### src/rtl/alu_pkg.sv
// Shared opcode encodings, widths and operand bundle for the 64-bit alu and its issue front end.
package alu_pkg;

   localparam int ALU_W = 64;
   localparam int OPC_W = 2;

   localparam logic [OPC_W-1:0] ALU_ADD = 2'b00;
   localparam logic [OPC_W-1:0] ALU_SUB = 2'b01;
   localparam logic [OPC_W-1:0] ALU_AND = 2'b10;
   localparam logic [OPC_W-1:0] ALU_XOR = 2'b11;

   // Request fields other than the tag, whose width is set per instance.
   localparam int REQ_W = OPC_W + 2 * ALU_W;
   localparam int RSP_W = ALU_W + 1;

   typedef logic [ALU_W-1:0] alu_word_t;

   typedef struct packed {
      logic [OPC_W-1:0] opcode;
      alu_word_t        a;
      alu_word_t        b;
   } alu_req_t;

endpackage

### src/rtl/alu.sv
// Combinational 64-bit alu: ADD, SUB, AND, XOR with a signed-overflow flag for ADD/SUB.
module alu
   import alu_pkg::*;
(
   input  logic [OPC_W-1:0] opcode,
   input  logic [ALU_W-1:0] in1,
   input  logic [ALU_W-1:0] in2,
   output logic [ALU_W-1:0] out,
   output logic             of_flag
);

   always_comb begin
      // NOTE: every output gets a default before the case so no path leaves it unassigned (no latch).
      out     = '0;
      of_flag = 1'b0;
      case (opcode)
         ALU_ADD: begin
            out     = in1 + in2;
            of_flag = (in1[ALU_W-1] == in2[ALU_W-1]) && (out[ALU_W-1] != in1[ALU_W-1]);
         end
         ALU_SUB: begin
            out     = in1 - in2;
            of_flag = (in1[ALU_W-1] != in2[ALU_W-1]) && (out[ALU_W-1] != in1[ALU_W-1]);
         end
         ALU_AND: out = in1 & in2;
         ALU_XOR: out = in1 ^ in2;
         default: out = '0;
      endcase
   end

endmodule

### src/rtl/alu_issue.sv
// Two-stage valid/ready issue wrapper around the alu (S1 operands, S2 result).
// Optional condition-code registers are built when ALU_ISSUE_CC_EN is defined.
module alu_issue
   import alu_pkg::*;
#(
   parameter int TAG_W = 4,
   parameter int CNT_W = 32
) (
   input  logic             clk,
   input  logic             reset,
   input  logic             req_valid,
   output logic             req_ready,
   input  logic [OPC_W-1:0] req_opcode,
   input  logic [ALU_W-1:0] req_a,
   input  logic [ALU_W-1:0] req_b,
   input  logic [TAG_W-1:0] req_tag,
   output logic             rsp_valid,
   input  logic             rsp_ready,
   output logic [ALU_W-1:0] rsp_result,
   output logic             rsp_of,
   output logic [TAG_W-1:0] rsp_tag,
   output logic [CNT_W-1:0] op_count,
   output logic             cc_zf,
   output logic             cc_sf,
   output logic             cc_of
);

   alu_req_t         s1_req;
   logic [TAG_W-1:0] s1_tag;
   logic             s1_valid;
   logic             s2_valid;
   logic [ALU_W-1:0] alu_out;
   logic             alu_of;
   logic             req_fire;
   logic             rsp_fire;
   logic             s2_adv;

   // S1 may drain into S2 whenever S2 is empty or is being consumed this cycle.
   assign s2_adv    = s1_valid & (~s2_valid | rsp_ready);
   assign req_ready = ~s1_valid | s2_adv;
   assign req_fire  = req_valid & req_ready;
   assign rsp_fire  = s2_valid & rsp_ready;
   assign rsp_valid = s2_valid;

   // S1 valid bit
   always_ff @(posedge clk) begin
      // NOTE: sequential state uses non-blocking assignment so all registers sample pre-edge values.
      if (reset) begin
         s1_valid <= 1'b0;
      end else if (req_fire) begin
         s1_valid <= 1'b1;
      end else if (s2_adv) begin
         s1_valid <= 1'b0;
      end
   end

   // NOTE: the S1 payload has no reset; it is only observed through s1_valid, which is reset.
   always_ff @(posedge clk) begin
      if (req_fire) begin
         s1_req.opcode <= req_opcode;
         s1_req.a      <= req_a;
         s1_req.b      <= req_b;
         s1_tag        <= req_tag;
      end
   end

   alu u_alu (
      .opcode  (s1_req.opcode),
      .in1     (s1_req.a),
      .in2     (s1_req.b),
      .out     (alu_out),
      .of_flag (alu_of)
   );

   // S2 holds the result visible on the response port until it is taken.
   always_ff @(posedge clk) begin
      if (reset) begin
         s2_valid   <= 1'b0;
         rsp_result <= '0;
         rsp_of     <= 1'b0;
         rsp_tag    <= '0;
      end else if (s2_adv) begin
         s2_valid   <= 1'b1;
         rsp_result <= alu_out;
         rsp_of     <= alu_of;
         rsp_tag    <= s1_tag;
      end else if (rsp_fire) begin
         s2_valid   <= 1'b0;
      end
   end

   // Completed-operation counter saturates rather than wrapping.
   always_ff @(posedge clk) begin
      if (reset) begin
         op_count <= '0;
      end else if (rsp_fire && (op_count != {CNT_W{1'b1}})) begin
         op_count <= op_count + CNT_W'(1);
      end
   end

`ifdef ALU_ISSUE_CC_EN
   always_ff @(posedge clk) begin
      if (reset) begin
         cc_zf <= 1'b0;
         cc_sf <= 1'b0;
         cc_of <= 1'b0;
      end else if (rsp_fire) begin
         cc_zf <= (rsp_result == '0);
         cc_sf <= rsp_result[ALU_W-1];
         cc_of <= rsp_of;
      end
   end
`else
   assign cc_zf = 1'b0;
   assign cc_sf = 1'b0;
   assign cc_of = 1'b0;
`endif

endmodule

### config.mk
export PLATFORM = asap7
export DESIGN_NAME = alu_issue
export DESIGN_NICKNAME = d
export VERILOG_FILES = /design/src/rtl/alu_pkg.sv /design/src/rtl/alu.sv /design/src/rtl/alu_issue.sv
export SDC_FILE = /design/constraint.sdc
export NUM_CORES = 1
export LEC_CHECK = 0
export BUFFER_PORTS_ARGS = -buffer_cell BUFx3_ASAP7_75t_R
export CORE_MARGIN = 1
export CORE_UTILIZATION = 65
export CORNER = TC
export DETAILED_ROUTE_END_ITERATION = 8
export PLACE_DENSITY = 0.88
export RECOVER_POWER = 25
export SLEW_MARGIN = 15
export SYNTH_ARGS = -nofsm -noshare
export SYNTH_HDL_FRONTEND = slang
export SYNTH_SLANG_ARGS = --single-unit
export TNS_END_PERCENT = 50
### constraint.sdc
# times in ps, capacitances in fF
create_clock -name clk -period 1540 [get_ports clk]
set_clock_uncertainty 20 [all_clocks]
set_input_delay 154 -clock clk [delete_from_list [all_inputs] [get_ports clk]]
set_output_delay 154 -clock clk [all_outputs]
set_load 10 [all_outputs]
=== After elaboration in Yosys (flattened, before gate mapping) ===
Index checks and enable logic that the tools add are counted.
W data, S select, Z words.

* Flip-flop bits (word level): 237
* Input port bits: 138
* Word-level logic and storage cells: 42

* Add/sub/neg operators: 3
* Eq/ne operators: 8
* Muxes and demuxes: 6
* Bitwise gates (word level): 9
* Reductions and logical operators: 6

{| class="wikitable"
|+ Operator list
! cell !! count
|-
| $pmux W64 S4 || 1
|-
| $add A64 B64 Y64 || 1
|-
| $and A64 B64 Y64 || 1
|-
| $sub A64 B64 Y64 || 1
|-
| $xor A64 B64 Y64 || 1
|-
| $add A32 B1 Y32 const B || 1
|-
| $ne A32 B32 Y1 const B || 1
|-
| $eq A2 B2 Y1 const B || 2
|-
| $mux W1 || 4
|-
| $reduce_bool A2 Y1 || 2
|-
| $and A1 B1 Y1 || 3
|-
| $logic_and A1 B1 Y1 || 3
|-
| $ne A1 B1 Y1 || 3
|-
| $eq A2 B1 Y1 const B || 1
|-
| $logic_not A2 Y1 || 1
|-
| $not A1 Y1 || 2
|-
| $or A1 B1 Y1 || 2
|-
| $pmux W1 S2 || 1
|-
| $eq A1 B1 Y1 || 1
|}

=== Depth between registers and ports, before layout ===
Gate-level depths: netlist of the first run.

* Depth after elaboration: 6
* Depth in mapped cells: 14
* Gate-level depth less buffers: 13

=== Hierarchy ===
From an unflattened synthesis of the first run, not the netlist that was laid out.

* Cells, all modules: 2875
* Area, all modules: 319.477 sq um

{| class="wikitable"
|+ By module, submodules not included
! module !! times used !! cells each !! area each (sq um) !! sequential area each (sq um)
|-
| alu || 1 || 1806 || 184.510 || 0.000
|-
| alu_issue || 1 || 1069 || 134.967 || 69.109
|}

=== Worst setup path after synthesis of the first run ===
Ideal clock, no wire load.

* Kind: register to register
* From: reg s1_req[65] (netlist bit)
* To: reg rsp_result[48]
* Arrival time: 476.7 ps
* Data required time: 1499.7 ps
* Setup slack: 1023.1 ps
* Cell stages (with the launch flop): 14
* Clock period less this slack: 516.9 ps
* Cell sequence: DFFHQNx1 > INVx1 > FAx1 > MAJx2 > OA21x2 > OA221x2 > OA221x2 > OA21x2 > OR4x1 > OA211x2 > OR3x1 > AO21x1 > OA211x2 > NOR2x1

* Longest elaborated chain between the ends: 2
* Elaborated cells between the ends (all ways): 3

{| class="wikitable"
|+ Ends and longest elaborated chain
! item !! line !! RTL
|-
| start: declaration || alu_issue.sv:28 || <nowiki>alu_req_t s1_req;</nowiki>
|-
| $sub A64 B64 Y64 or $add A64 B64 Y64 (tied branches) || alu.sv:22, alu.sv:18 ||
|-
| $pmux W64 S4 (*) || alu.sv:16 || <nowiki>case (opcode)</nowiki>
|-
| end signal: assignment || alu_issue.sv:84 || <nowiki>rsp_result <= alu_out;</nowiki>
|-
| end: declaration || alu_issue.sv:19 || <nowiki>output logic [ALU_W-1:0] rsp_result,</nowiki>
|}

Every way passes the cells marked *; elsewhere a longest branch is shown, timed or not.
A chain may end at the register's enable or synchronous reset.

=== Worst setup path in the final report of the first run ===
* From: in rsp_ready
* To: out req_ready

* Longest elaborated chain between the ends: 3

{| class="wikitable"
|+ Ends and longest elaborated chain
! item !! line !! RTL
|-
| start: declaration || alu_issue.sv:18 || <nowiki>input logic rsp_ready,</nowiki>
|-
| $or A1 B1 Y1 || alu_issue.sv:39 || <nowiki>assign s2_adv = s1_valid & (~s2_valid | rsp_ready);</nowiki>
|-
| $and A1 B1 Y1 || alu_issue.sv:39 ||
|-
| $or A1 B1 Y1 || alu_issue.sv:40 || <nowiki>assign req_ready = ~s1_valid | s2_adv;</nowiki>
|-
| end: declaration || alu_issue.sv:12 || <nowiki>output logic req_ready,</nowiki>
|}

No other way between the ends.

==> reports/metrics.csv, run 1 <==
stage;metric;value;unit
outcome;status;finished, violations left;
outcome;violations;slew limit;
finish;nets;2894;
grt;grt_pass1_vias;23122;
hold_path;hp-start;rsp_result[0];
grt;grt_pass1_wl;12.2;mm
clocking;cts_setup_buffers;0;
route;ant_nets;0;
finish;syn2layout_area_growth;6.38;%
timing;finalHoldViolCount;0;
clocking;h-tree-depth;1;
synth;synth-xor-area-share;10.5;%
place;place.gp.congestion;0.657;
route;num_vias;25859;
floorplanning;die_y;23.8;µm
synth;synthCells;2651;
clocking;cts_root_buf;BUFx8;
grt;grt_start_max_net_pins;86;
setup_path;arrival;474;ps
timing;holdWs;38.9;ps
route;firstDrtPassIters;4;
finish;layout-drive-gt1-share;43.4;%
route;wl_m3;3.95;mm
setup_path;crit_type;in2out;
floorplanning;core_area;469;µm²
timing;slew_headroom;-41.8;%
pwr;power_density;2300;nW/µm²
synth;synth_seq_cells;237;
finish;antenna_cells;0;
pwr;pwr-share-seq;30.2;%
clocking;cts_hold_buf;0;
pwr;clkPwrFrac;19.8;%
clocking;cts_resized;0;
floorplanning;die-area;564;µm²
synth;syn_avg_cell_area;0.116;µm²
synth;synth_compound_area_share;31.2;%
pwr;swShare;37.8;%
clocking;cts_buffer_depth;3;
timing;finalSetupViolCount;0;
route;drtIter0Drc;783;
floorplanning;rows;80;
timing;slew_violations;86;
floorplanning;io_pins;244;
setup_path;end_kind;output port;
finish;fillCellCount;2473;
setup_path;r2r_setup_slack;984;ps
timing;post-route-period-util;42.1;%
route;routed_wl;8.12;mm
timing;fmax;1540;MHz
clocking;insertion_delay;87;ps
clocking;clk_pin_slew;16;ps
pwr;p_comb_share;50.0;%
synth;yosys.area_share.simple;24.9;%
route;wl_m4;1.27;mm
synth;synth_area;308;µm²
synth;synth_cell_type_count;42;
setup_path;path_max_fanout;85;
flow_run;maxCapViolations;0;
setup_path;r2r_start;s1_req[65];
route;drt-vias-per-instance;8.85;
setup_path;startpoint;rsp_ready;
synth;yosys.area_share.adder;3.69;%
setup_path;cp-start-kind;input pin;
timing;period_minus_slack;648;ps
hold_path;hp-class;reg2reg;
floorplanning;start_util;65.6;%
grt;grt_overflow;0;
synth;yosys_warnings;1;
route;wire_per_inst;2.78;µm
floorplanning;die_width;23.8;µm
pwr;p_leak;280;nW
synth;ys_seq_area_share;22.5;%
timing;rsz0062_at_grt;no;
pwr;intPower;0.000468;W
timing;worstMarginPinSlew;454;ps
place;dpl.hpwl;6.13;mm
route;wl_m2;2.55;mm
route;drcViolationCount;0;
pwr;peakVddDrop;0.00200;V
setup_path;required;1366;ps
pwr;p_switching;0.000284;W
place;port_buffers;240;
clocking;cts_tree;done;
clocking;cts_sinks;237;
synth;async_reset_ff_share;0;%
timing;fin_setup_tns;0;ps
synth;synth_comb_area_leader;compound AO/OA/AOI/OAI gates;
synth;synth_ff_type;DFFHQNx1;
clocking;cts_inserted_buffers;15;
grt;grt_usage;16.7;%
==> worst max-delay path: stages <==
cell and delay (ps):
BUFx2 18, OR3x1 17, BUFx2 99, BUFx3 78
==> through the flow <==
step | worst slack (ps) | std cells | area, µm² | power (W) | utilization (%)
CTS | 989 | 2923 | 328 | 0.000748 | 70.0
global route | 932 | 2923 | 327 | 0.000769 | 69.8
detailed placement | 994 | 2898 | 322 | 0.000603 | 68.7
global placement | 997 | 2898 | 322 | 0.000599 | 68.7
finish | 892 | 2923 | 327 | 0.000752 | 69.8
floorplan | 1023 | 2653 | 308 | 0.000553 | -
==> power groups by stage <==
stage / Combinational (W) / Clock, W / Sequential, W
CTS: 0.000372 / 0.000149 / 0.000227
global route: 0.000386 / 0.000155 / 0.000229
finish: 0.000376 / 0.000149 / 0.000227
detailed placement: 0.000370 / 0 / 0.000233
global placement: 0.000367 / 0 / 0.000232
floorplan: 0.000336 / 0 / 0.000217
==> logic make-up after synthesis <==
kind of cell,Yosys count
compound gates,879
xor+xnor,201
fa+ha+maj,86
buf+inv,388
flops,237
other cells,1
simple gates,859
==> path summary, 6_finish.rpt <==
check / endpoint / cells after the start
min: rsp_result[0] / 1
max reg2reg: rsp_result[40] / 13
max: req_ready / 4
min reg2reg: rsp_result[0] / 1
==> cells in the final DEF, fill, tap and decap left out, drive strengths merged <==
master / Yosys / layout
AO21: 348 / 348
BUF: 170 / 279
DFFHQN: 237 / 237
INV: 218 / 219
AND2: 172 / 172
AND3: 170 / 170
OA21: 167 / 167
OR2: 151 / 151
XNOR2: 143 / 143
OA211: 116 / 116
NAND2: 106 / 106
NOR2: 95 / 95
OR3: 93 / 93
MAJ: 85 / 85
OAI21: 61 / 61
XOR2: 58 / 58
AO221: 50 / 50
AOI21: 47 / 47
OR4: 32 / 32
AND4: 28 / 28
AO22: 18 / 18
AOI211: 13 / 13
OA31: 10 / 10
AO32: 10 / 10
AOI221: 9 / 9
OA22: 7 / 7
AOI22: 5 / 5
OA222: 5 / 5
OA221: 4 / 4
OAI22: 4 / 4
NAND3: 3 / 3
AO211: 3 / 3
OR5: 3 / 3
NOR3: 3 / 3
AND5: 3 / 3
TIELO: 1 / 3
AO31: 2 / 2
FA: 1 / 1
==> registers in the layout (all words and copies together) (netlist names) <==
name / cells
s1_req: 130
rsp_result: 64
op_count: 32
rsp_tag: 4
s1_tag: 4
rsp_of: 1
rsp_valid: 1
s1_valid: 1
==> cell usage after synthesis (4+ instances only) <==
cell / instances / share of area, %
AO221x1: 50 / 2.4
OR2x2: 151 / 4.3
MAJx2: 85 / 3.6
AND4x1: 28 / 0.93
XOR2x2: 58 / 3.0
AND3x1: 170 / 4.8
OA22x2: 7 / 0.33
INVx1: 218 / 3.1
AO22x1: 18 / 0.77
OR3x1: 93 / 2.6
NOR2x1: 95 / 2.7
OR4x1: 32 / 1.1
XNOR2x2: 137 / 7.1
AO32x1: 10 / 0.38
OA211x2: 116 / 4.4
NAND2x1: 106 / 3.0
OAI21x1: 61 / 2.3
OA21x2: 167 / 5.5
XNOR2x1: 6 / 0.34
OAI22x1: 4 / 0.19
AOI21x1: 47 / 1.8
AOI22x1: 5 / 0.24
DFFHQNx1: 237 / 22
BUFx3: 4 / 0.11
BUFx2: 162 / 3.8
AO21x1: 348 / 9.9
AND2x2: 172 / 4.9
OA31x2: 10 / 0.71
OA222x2: 5 / 0.28
OA221x2: 4 / 0.30
AOI221x1: 9 / 0.60
AOI211x1: 13 / 0.74
==> cell type report <==
class                      count  area, µm²  share of cell area (%)
clock buffer                  24       6.09                    1.86
clock inverter                 1     0.0729                  0.0223
inverter                     218       9.55                    2.92
multi-input combinational   2025        216                    66.1
sequential                   237       69.2                    21.1
tap                          160       4.67                    1.43
tie                            3      0.131                  0.0401
timing repair buffer         255       21.4                    6.52
==> layer usage <==
metal / GRT usage (%) / vias up / part of all wire [%]
M1: - / 9472 / -
M2: 37.4 / 13659 / 31
M3: 35.5 / 2366 / 49
M4: 4.30 / 354 / 16
M5: 3.61 / 8 / 4.1
M6: 0 / 0 / 0.12
M7: 0 / - / 0
(Power assumes the default switching activity.)
==> run 2: changes to the inputs <==
--- a/config.mk
+++ b/config.mk
@@ -7,10 +7,10 @@
 export LEC_CHECK = 0
 export BUFFER_PORTS_ARGS = -buffer_cell BUFx3_ASAP7_75t_R
 export CORE_MARGIN = 1
-export CORE_UTILIZATION = 65
+export CORE_UTILIZATION = 61
 export CORNER = TC
 export DETAILED_ROUTE_END_ITERATION = 8
-export PLACE_DENSITY = 0.88
+export PLACE_DENSITY = 0.84
 export RECOVER_POWER = 25
 export SLEW_MARGIN = 15
 export SYNTH_ARGS = -nofsm -noshare
==> constraint.sdc (replaced) <==
# times in ps, capacitances in fF
create_clock -name clk -period 670 [get_ports clk]
set_clock_uncertainty 20 [all_clocks]
set_input_delay 67 -clock clk [delete_from_list [all_inputs] [get_ports clk]]
set_output_delay 67 -clock clk [all_outputs]
set_load 10 [all_outputs]
==> run 2 against run 1 <==
Compared with the run above: the flow now finishes without violations; register-to-register slack got worse by 870 ps; sequential power increased by 130%; utilization decreased by 0.77 points; setup slack got worse by 780 ps; wire length increased by 3.8%; via count increased by 3.3%; first-iteration DRC count decreased by 2.9%; final cell count increased by 6.9%; global-route usage decreased by 0.35 points; design area increased by 4.6%; critical path type is now reg2reg.
==> reports/metrics.csv, run 2 (same netlist as run 1, synthesis figures left out) <==
stage;metric;value;unit;change
floorplanning;rows;82;;was 80
floorplanning;die_width;24.5;µm;was 23.8 µm
timing;slew_headroom;19.4;%;was -41.8%
route;wire_per_inst;2.70;µm;was 2.78 µm
timing;post-route-period-util;83.5;%;
grt;grt_pass1_wl;12.6;mm;was 12.2 mm
floorplanning;io_pins;244;;unchanged
flow_run;maxCapViolations;0;;unchanged
route;drtIter0Drc;760;;was 783
hold_path;hp-class;in2reg;;was reg2reg
clocking;cts_resized;0;;unchanged
grt;grt_overflow;0;;unchanged
grt;grt_start_max_net_pins;82;;was 86
route;drcViolationCount;0;;unchanged
floorplanning;die_y;24.5;µm;was 23.8 µm
timing;fin_setup_tns;0;ps;unchanged
place;placed_cell_area;323;µm²;was 322 µm²
timing;finalSetupViolCount;0;;unchanged
grt;grt_usage;16.3;%;was 16.7%
route;ant_nets;0;;unchanged
setup_path;end_kind;register;;was output port
finish;final_cell_mix;AO21x1 (348), BUFx2 (258), DFFHQNx1 (235);;was AO21x1 (348), DFFHQNx1 (235), INVx1 (217)
setup_path;required;728;ps;was 1366 ps
route;firstDrtPassIters;4;;unchanged
timing;finalHoldViolCount;0;;unchanged
pwr;peakVddDrop;0.00272;V;was 0.00200 V
clocking;cts_root_buf;BUFx8;;unchanged
clocking;clk_pin_slew;18;ps;was 16 ps
finish;nets;3089;;was 2,894
timing;fin_ws;111;ps;was 892 ps
place;place.gp.congestion;0.687;;was 0.657
setup_path;path_max_fanout;7;;was 85
timing;worstMarginPinSlew;258;ps;was 454 ps
place;port_buffers;240;;unchanged
timing;period_minus_slack;559;ps;
route;wl_m4;1.19;mm;was 1.27 mm
setup_path;cp-start-kind;register;;was input pin
timing;rsz0062_at_grt;no;;unchanged
finish;syn2layout_area_growth;11.3;%;was 6.38%
timing;holdWs;6.77;ps;was 38.9 ps
floorplanning;die-area;598;µm²;was 564 µm²
grt;grt_pass1_vias;23754;;was 23.1k
finish;antenna_cells;0;;unchanged
clocking;cts_inserted_buffers;16;;was 15
finish;largest-register;s1_req;;unchanged
finish;largest_register_ffs;130;;unchanged
finish;layout_commonest_cell;AO21x1;;unchanged
route;num_vias;26714;;was 25.9k
clocking;cts_tree;done;;unchanged
finish;fillCellCount;2594;;was 2,473
clocking;cts_buffer_depth;3;;unchanged
clocking;cts_setup_buffers;0;;unchanged
pwr;p_leak;295;nW;was 280 nW
route;wl_m3;4.08;mm;was 3.95 mm
clocking;insertion_delay;89;ps;was 87 ps
place;pre_cts_slack;124;ps;was 994 ps
route;routed_wl;8.42;mm;was 8.12 mm
outcome;status;completed;;was finished, violations left
timing;fmax;1790;MHz;
finish;reg.largest.list;s1_req (130), rsp_result (64), op_count (32);;unchanged
timing;slew_violations;0;;was 86
floorplanning;start_util;62.0;%;was 65.6%
clocking;h-tree-depth;1;;unchanged
floorplanning;core_area;496;µm²;was 469 µm²
pwr;power_density;5160;nW/µm²;was 2300 nW/µm²
place;dpl.hpwl;6.31;mm;was 6.13 mm
route;wl_m2;2.79;mm;was 2.55 mm
route;drt-vias-per-instance;8.55;;was 8.85
setup_path;crit_type;reg2reg;;was in2out
clocking;cts_sinks;237;;unchanged
finish;layout-drive-gt1-share;47.2;%;was 43.4%
finish;finalInstanceArea;343;µm²;was 327 µm²
setup_path;arrival;617;ps;was 474 ps
-- run 2: changes by cell type in the layout (fill, tap and decap cells not counted), sizes merged --
cell	change
BUF	+195
INV	+2
-- run 2: per-layer routing --
metal	global-route usage, %	part of all wire (%)
M7	0	0
M6	0	0.012
M5	3.91	4.2
M4	4.45	14
M3	34.1	48
M2	36.7	33
-- run 2: cell type report --
type,instances,area (µm²),share of cell area [%]
clock buffer,25,6.31,1.84
tap,164,4.78,1.40
tie,3,0.131,0.0383
sequential,237,69.2,20.2
inverter,218,9.55,2.79
clock inverter,3,0.365,0.106
timing repair buffer,449,35.9,10.5
multi-input combinational,2025,216,63.2
-- run 2: path summary, 6_finish.rpt --
kind	start	to	slack, ps	cells after the start
hold / removal	req_a[35]	s1_req[99]	7	4
hold reg to reg	rsp_result[1]	rsp_result[1]	39	1
setup / recovery	s1_req[65]	rsp_result[40]	111	13
setup reg to reg	s1_req[65]	rsp_result[40]	111	13
-- run 2: worst max-delay path: stages, from the launching register on --
cell	delay, ps
DFFHQNx1	69
INVx1	35
FAx1	47
MAJx2	40
OA21x2	29
OA221x2	38
OA221x2	40
OA21x2	31
OR4x1	38
OA211x2	45
AO221x1	33
OA21x2	19
OR3x1	27
OA211x2	36
-- run 2: metrics by stage --
step | util [%] | total power, W | std cells
floorplan | - | 0.00127 | 2653
global placement | 65.1 | 0.00138 | 2905
detailed placement | 65.1 | 0.00139 | 2905
CTS | 69.2 | 0.00176 | 3122
global route | 69.0 | 0.00181 | 3124
finish | 69.0 | 0.00177 | 3124
-- run 2: report_power, final --
part	internal, W	total, W	leakage, nW	switching, W
Sequential	0.000462	0.000526	53.9	0.0000637
Combinational	0.000436	0.000882	231	0.000446
Clock	0.000198	0.000359	10.1	0.000161
-- run 2: timing repair --
action                                  in CTS  in global routing
endpoints found under the setup margin       0                  0
endpoints found under the hold margin      136                  0
hold buffers                               189                  0
==> run 3: changes to the inputs <==
--- a/config.mk
+++ b/config.mk
@@ -7,10 +7,10 @@
 export LEC_CHECK = 0
 export BUFFER_PORTS_ARGS = -buffer_cell BUFx3_ASAP7_75t_R
 export CORE_MARGIN = 1
-export CORE_UTILIZATION = 61
+export CORE_UTILIZATION = 55
 export CORNER = TC
 export DETAILED_ROUTE_END_ITERATION = 8
-export PLACE_DENSITY = 0.84
+export PLACE_DENSITY = 0.8
 export RECOVER_POWER = 25
 export SLEW_MARGIN = 15
 export SYNTH_ARGS = -nofsm -noshare
==> constraint.sdc (replaced) <==
# times in ps, capacitances in fF
create_clock -name clk -period 460 [get_ports clk]
set_clock_uncertainty 20 [all_clocks]
set_input_delay 46 -clock clk [delete_from_list [all_inputs] [get_ports clk]]
set_output_delay 46 -clock clk [all_outputs]
set_load 10 [all_outputs]
==> run 3 against run 2 <==
Compared with the run above: the run now ends with setup timing unresolved; clock-buffer cell count shrank 1; critical path depth unchanged; design area rose by 9.9%; clock power grew 38%; first-iteration DRC count shrank 12%; worst hold slack got worse by 5.7 ps; wire length increased by 6.4%; critical endpoint unchanged; non-clock buffer count rose by 402; final cell count increased by 13%.
==> reports/metrics.csv, run 3 (same netlist as run 1, synthesis figures left out) <==
stage;metric;value;unit;change
route;drtIter0Drc;671;;was 760
setup_path;crit_chain;NOR2x2 > FAx1 > MAJx2 > OA21x2 > OA221x2 > OA221x2 > OA21x2 > OR4x1 > OA211x2 > AO221x1 > OA21x2 > OR3x1 > OA211x2;;was INVx1 > FAx1 > MAJx2 > OA21x2 > OA221x2 > OA221x2 > OA21x2 > OR4x1 > OA211x2 > AO221x1 > OA21x2 > OR3x1 > OA211x2
timing;finalHoldViolCount;0;;unchanged
finish;nets;3491;;was 3,089
outcome;status;finished, violations left;;was completed
flow_run;maxCapViolations;0;;unchanged
timing;worstMarginPinSlew;250;ps;was 258 ps
setup_path;slowest_stage;DFFHQNx1;;unchanged
place;dpl.hpwl;6.80;mm;was 6.31 mm
floorplanning;rows;87;;was 82
clocking;cts_buffer_depth;3;;unchanged
route;ant_nets;0;;unchanged
clocking;cts_inserted_buffers;16;;unchanged
setup_path;crit_buf_inv;0;;was 1
clocking;insertion_delay;91;ps;was 89 ps
setup_path;critical_path_depth;13;;unchanged
clocking;cts_root_buf;BUFx8;;unchanged
floorplanning;die-area;658;µm²;was 598 µm²
floorplanning;io_pins;244;;unchanged
setup_path;end_kind;register;;unchanged
finish;layout-drive-gt1-share;54.1;%;was 47.2%
timing;post-route-period-util;108;%;was 83.5%
timing;fin_ws;-37.1;ps;was 111 ps
grt;grt_pass1_wl;13.5;mm;was 12.6 mm
finish;antenna_cells;0;;unchanged
timing;period_minus_slack;497;ps;was 559 ps
route;firstDrtPassIters;4;;unchanged
setup_path;r2r-end;rsp_result[40];;unchanged
pwr;intPower;0.00169;W;was 0.00110 W
pwr;peakVddDrop;0.00287;V;was 0.00272 V
finish;largest-register;s1_req;;unchanged
pwr;p_comb_share;54.6;%;was 49.9%
grt;grt_pass1_vias;25739;;was 23.8k
clocking;cts_sinks;237;;unchanged
pwr;power_density;7170;nW/µm²;was 5160 nW/µm²
finish;largest_register_ffs;130;;unchanged
grt;grt_start_max_net_pins;52;;was 82
setup_path;arrival;558;ps;was 617 ps
route;drt-vias-per-instance;8.03;;was 8.55
finish;final_cell_mix;BUFx3 (434), BUFx2 (406), AO21x1 (340);;was AO21x1 (348), BUFx2 (258), DFFHQNx1 (235)
route;num_vias;28398;;was 26.7k
floorplanning;start_util;55.5;%;was 62.0%
timing;slew_headroom;21.7;%;was 19.4%
floorplanning;core_area;554;µm²;was 496 µm²
pwr;clkPwrFrac;18.3;%;was 20.3%
pwr;p_leak;338;nW;was 295 nW
place;pre_cts_slack;-36.9;ps;was 124 ps
floorplanning;die_width;25.7;µm;was 24.5 µm
pwr;p_switching;0.00101;W;was 0.000671 W
finish;layout_commonest_cell;BUFx3;;was AO21x1
finish;multi_input_area;217;µm²;was 216 µm²
pwr;swShare;37.5;%;was 37.9%
place;port_buffers;240;;unchanged
floorplanning;die_y;25.7;µm;was 24.5 µm
setup_path;r2r_start;s1_req[64];;was s1_req[65]
finish;fillCellCount;2911;;was 2,594
finish;seq_area;69.2;µm²;about the same
setup_path;path_max_fanout;5;;was 7
setup_path;cp_slowest_stage_delay;63;ps;was 69 ps
setup_path;cpLargestDelayFamily;compound AO/OA/AOI/OAI gates;;unchanged
clocking;clk_pin_slew;18;ps;about the same
setup_path;crit_end;rsp_result[40];;unchanged
clocking;cts_tree;done;;unchanged
setup_path;cp-start-kind;register;;unchanged
hold_path;hp-class;in2reg;;unchanged
route;drcViolationCount;0;;unchanged
clocking;h-tree-depth;1;;unchanged
timing;fin_setup_tns;-202;ps;was 0 ps
place;place.gp.congestion;0.665;;was 0.687
pwr;pwr-share-seq;27.0;%;was 29.8%
grt;grt_overflow;0;;unchanged
timing;slew_violations;0;;unchanged
finish;syn2layout_area_growth;22.3;%;was 11.3%
setup_path;startpoint;s1_req[64];;was s1_req[65]
timing;fmax;2010;MHz;was 1790 MHz
route;routed_wl;8.96;mm;was 8.42 mm
setup_path;crit_type;reg2reg;;unchanged
setup_path;r2r_setup_slack;-37;ps;was 111 ps
setup_path;required;521;ps;was 728 ps
timing;finalSetupViolCount;19;;was 0
timing;rsz0062_at_grt;yes;;was no
outcome;violations;setup timing;;
finish;reg.largest.list;s1_req (130), rsp_result (64), op_count (32);;unchanged
setup_path;rr_worst_depth;13;;unchanged
grt;grt_usage;15.6;%;was 16.3%
setup_path;crit_path_frequent_cell;OA21x2;;unchanged
route;wire_per_inst;2.53;µm;was 2.70 µm
[run 3: cell count changes in the layout (fill, tap and decap cells not counted), sizes merged]
cell / delta
BUF: +401
INV: +1
[run 3: what timing repair did]
item	in CTS	in global routing
pin swaps	22	42
gates resized for setup	7	10
setup buffers	11	12
hold buffers	338	4
setup endpoints to repair	29	41
endpoints found under the hold margin	143	4
gates cloned	0	0
[run 3: tightest hold or removal path, stage by stage]
cell	delay (ps)
BUFx2	15
BUFx3	16
BUFx2	17
AND3x1	14
AO21x1	17
[run 3: stage by stage]
step,instances,total power [W],hold slack [ps],util [%],area [µm²]
finish,3536,0.00270,1.11,67.9,376
global route,3536,0.00276,0.289,67.9,376
CTS,3521,0.00267,0.0539,67.8,376
detailed placement,3145,0.00213,38.1,62.0,344
global placement,3145,0.00212,38.9,62.0,344
floorplan,2653,0.00185,34.2,-,308
[run 3: area by class of cell]
cell class	count	share of cell area [%]
timing repair buffer	851	18.5
inverter	218	2.55
sequential	237	18.4
tie	3	0.0349
tap	174	1.35
clock inverter	4	0.0852
clock buffer	24	1.54
multi-input combinational	2025	57.6
[run 3: power groups by stage]
stage	combinational (W)	clock [W]	sequential (W)
5_1_grt	0.00151	0.000513	0.000731
3_3_place_gp	0.00137	0	0.000745
6_report	0.00147	0.000495	0.000729
4_1_cts	0.00145	0.000495	0.000729
2_1_floorplan	0.00112	0	0.000727
3_5_place_dp	0.00138	0	0.000746
[run 3: per-layer routing]
metal / GRT usage [%] / routed length (µm) / vias up
M4: 3.77 / 1120 / 328
M2: 34.0 / 2950 / 15192
M3: 33.7 / 4530 / 2203
M5: 3.78 / 354 / 4
M1: - / - / 10671
M7: 0 / 0 / -
M6: 0 / 4 / 0
[run 3: worst min path at each step]
stage | start | to | cells past startpoint
floorplan | req_b[5] | s1_req[5] | 1
global placement | rsp_result[0] | rsp_result[0] | 1
detailed placement | rsp_result[1] | rsp_result[1] | 1
CTS | rsp_ready | rsp_valid | 5
global route | req_a[56] | s1_req[120] | 5
finish | req_a[56] | s1_req[120] | 5
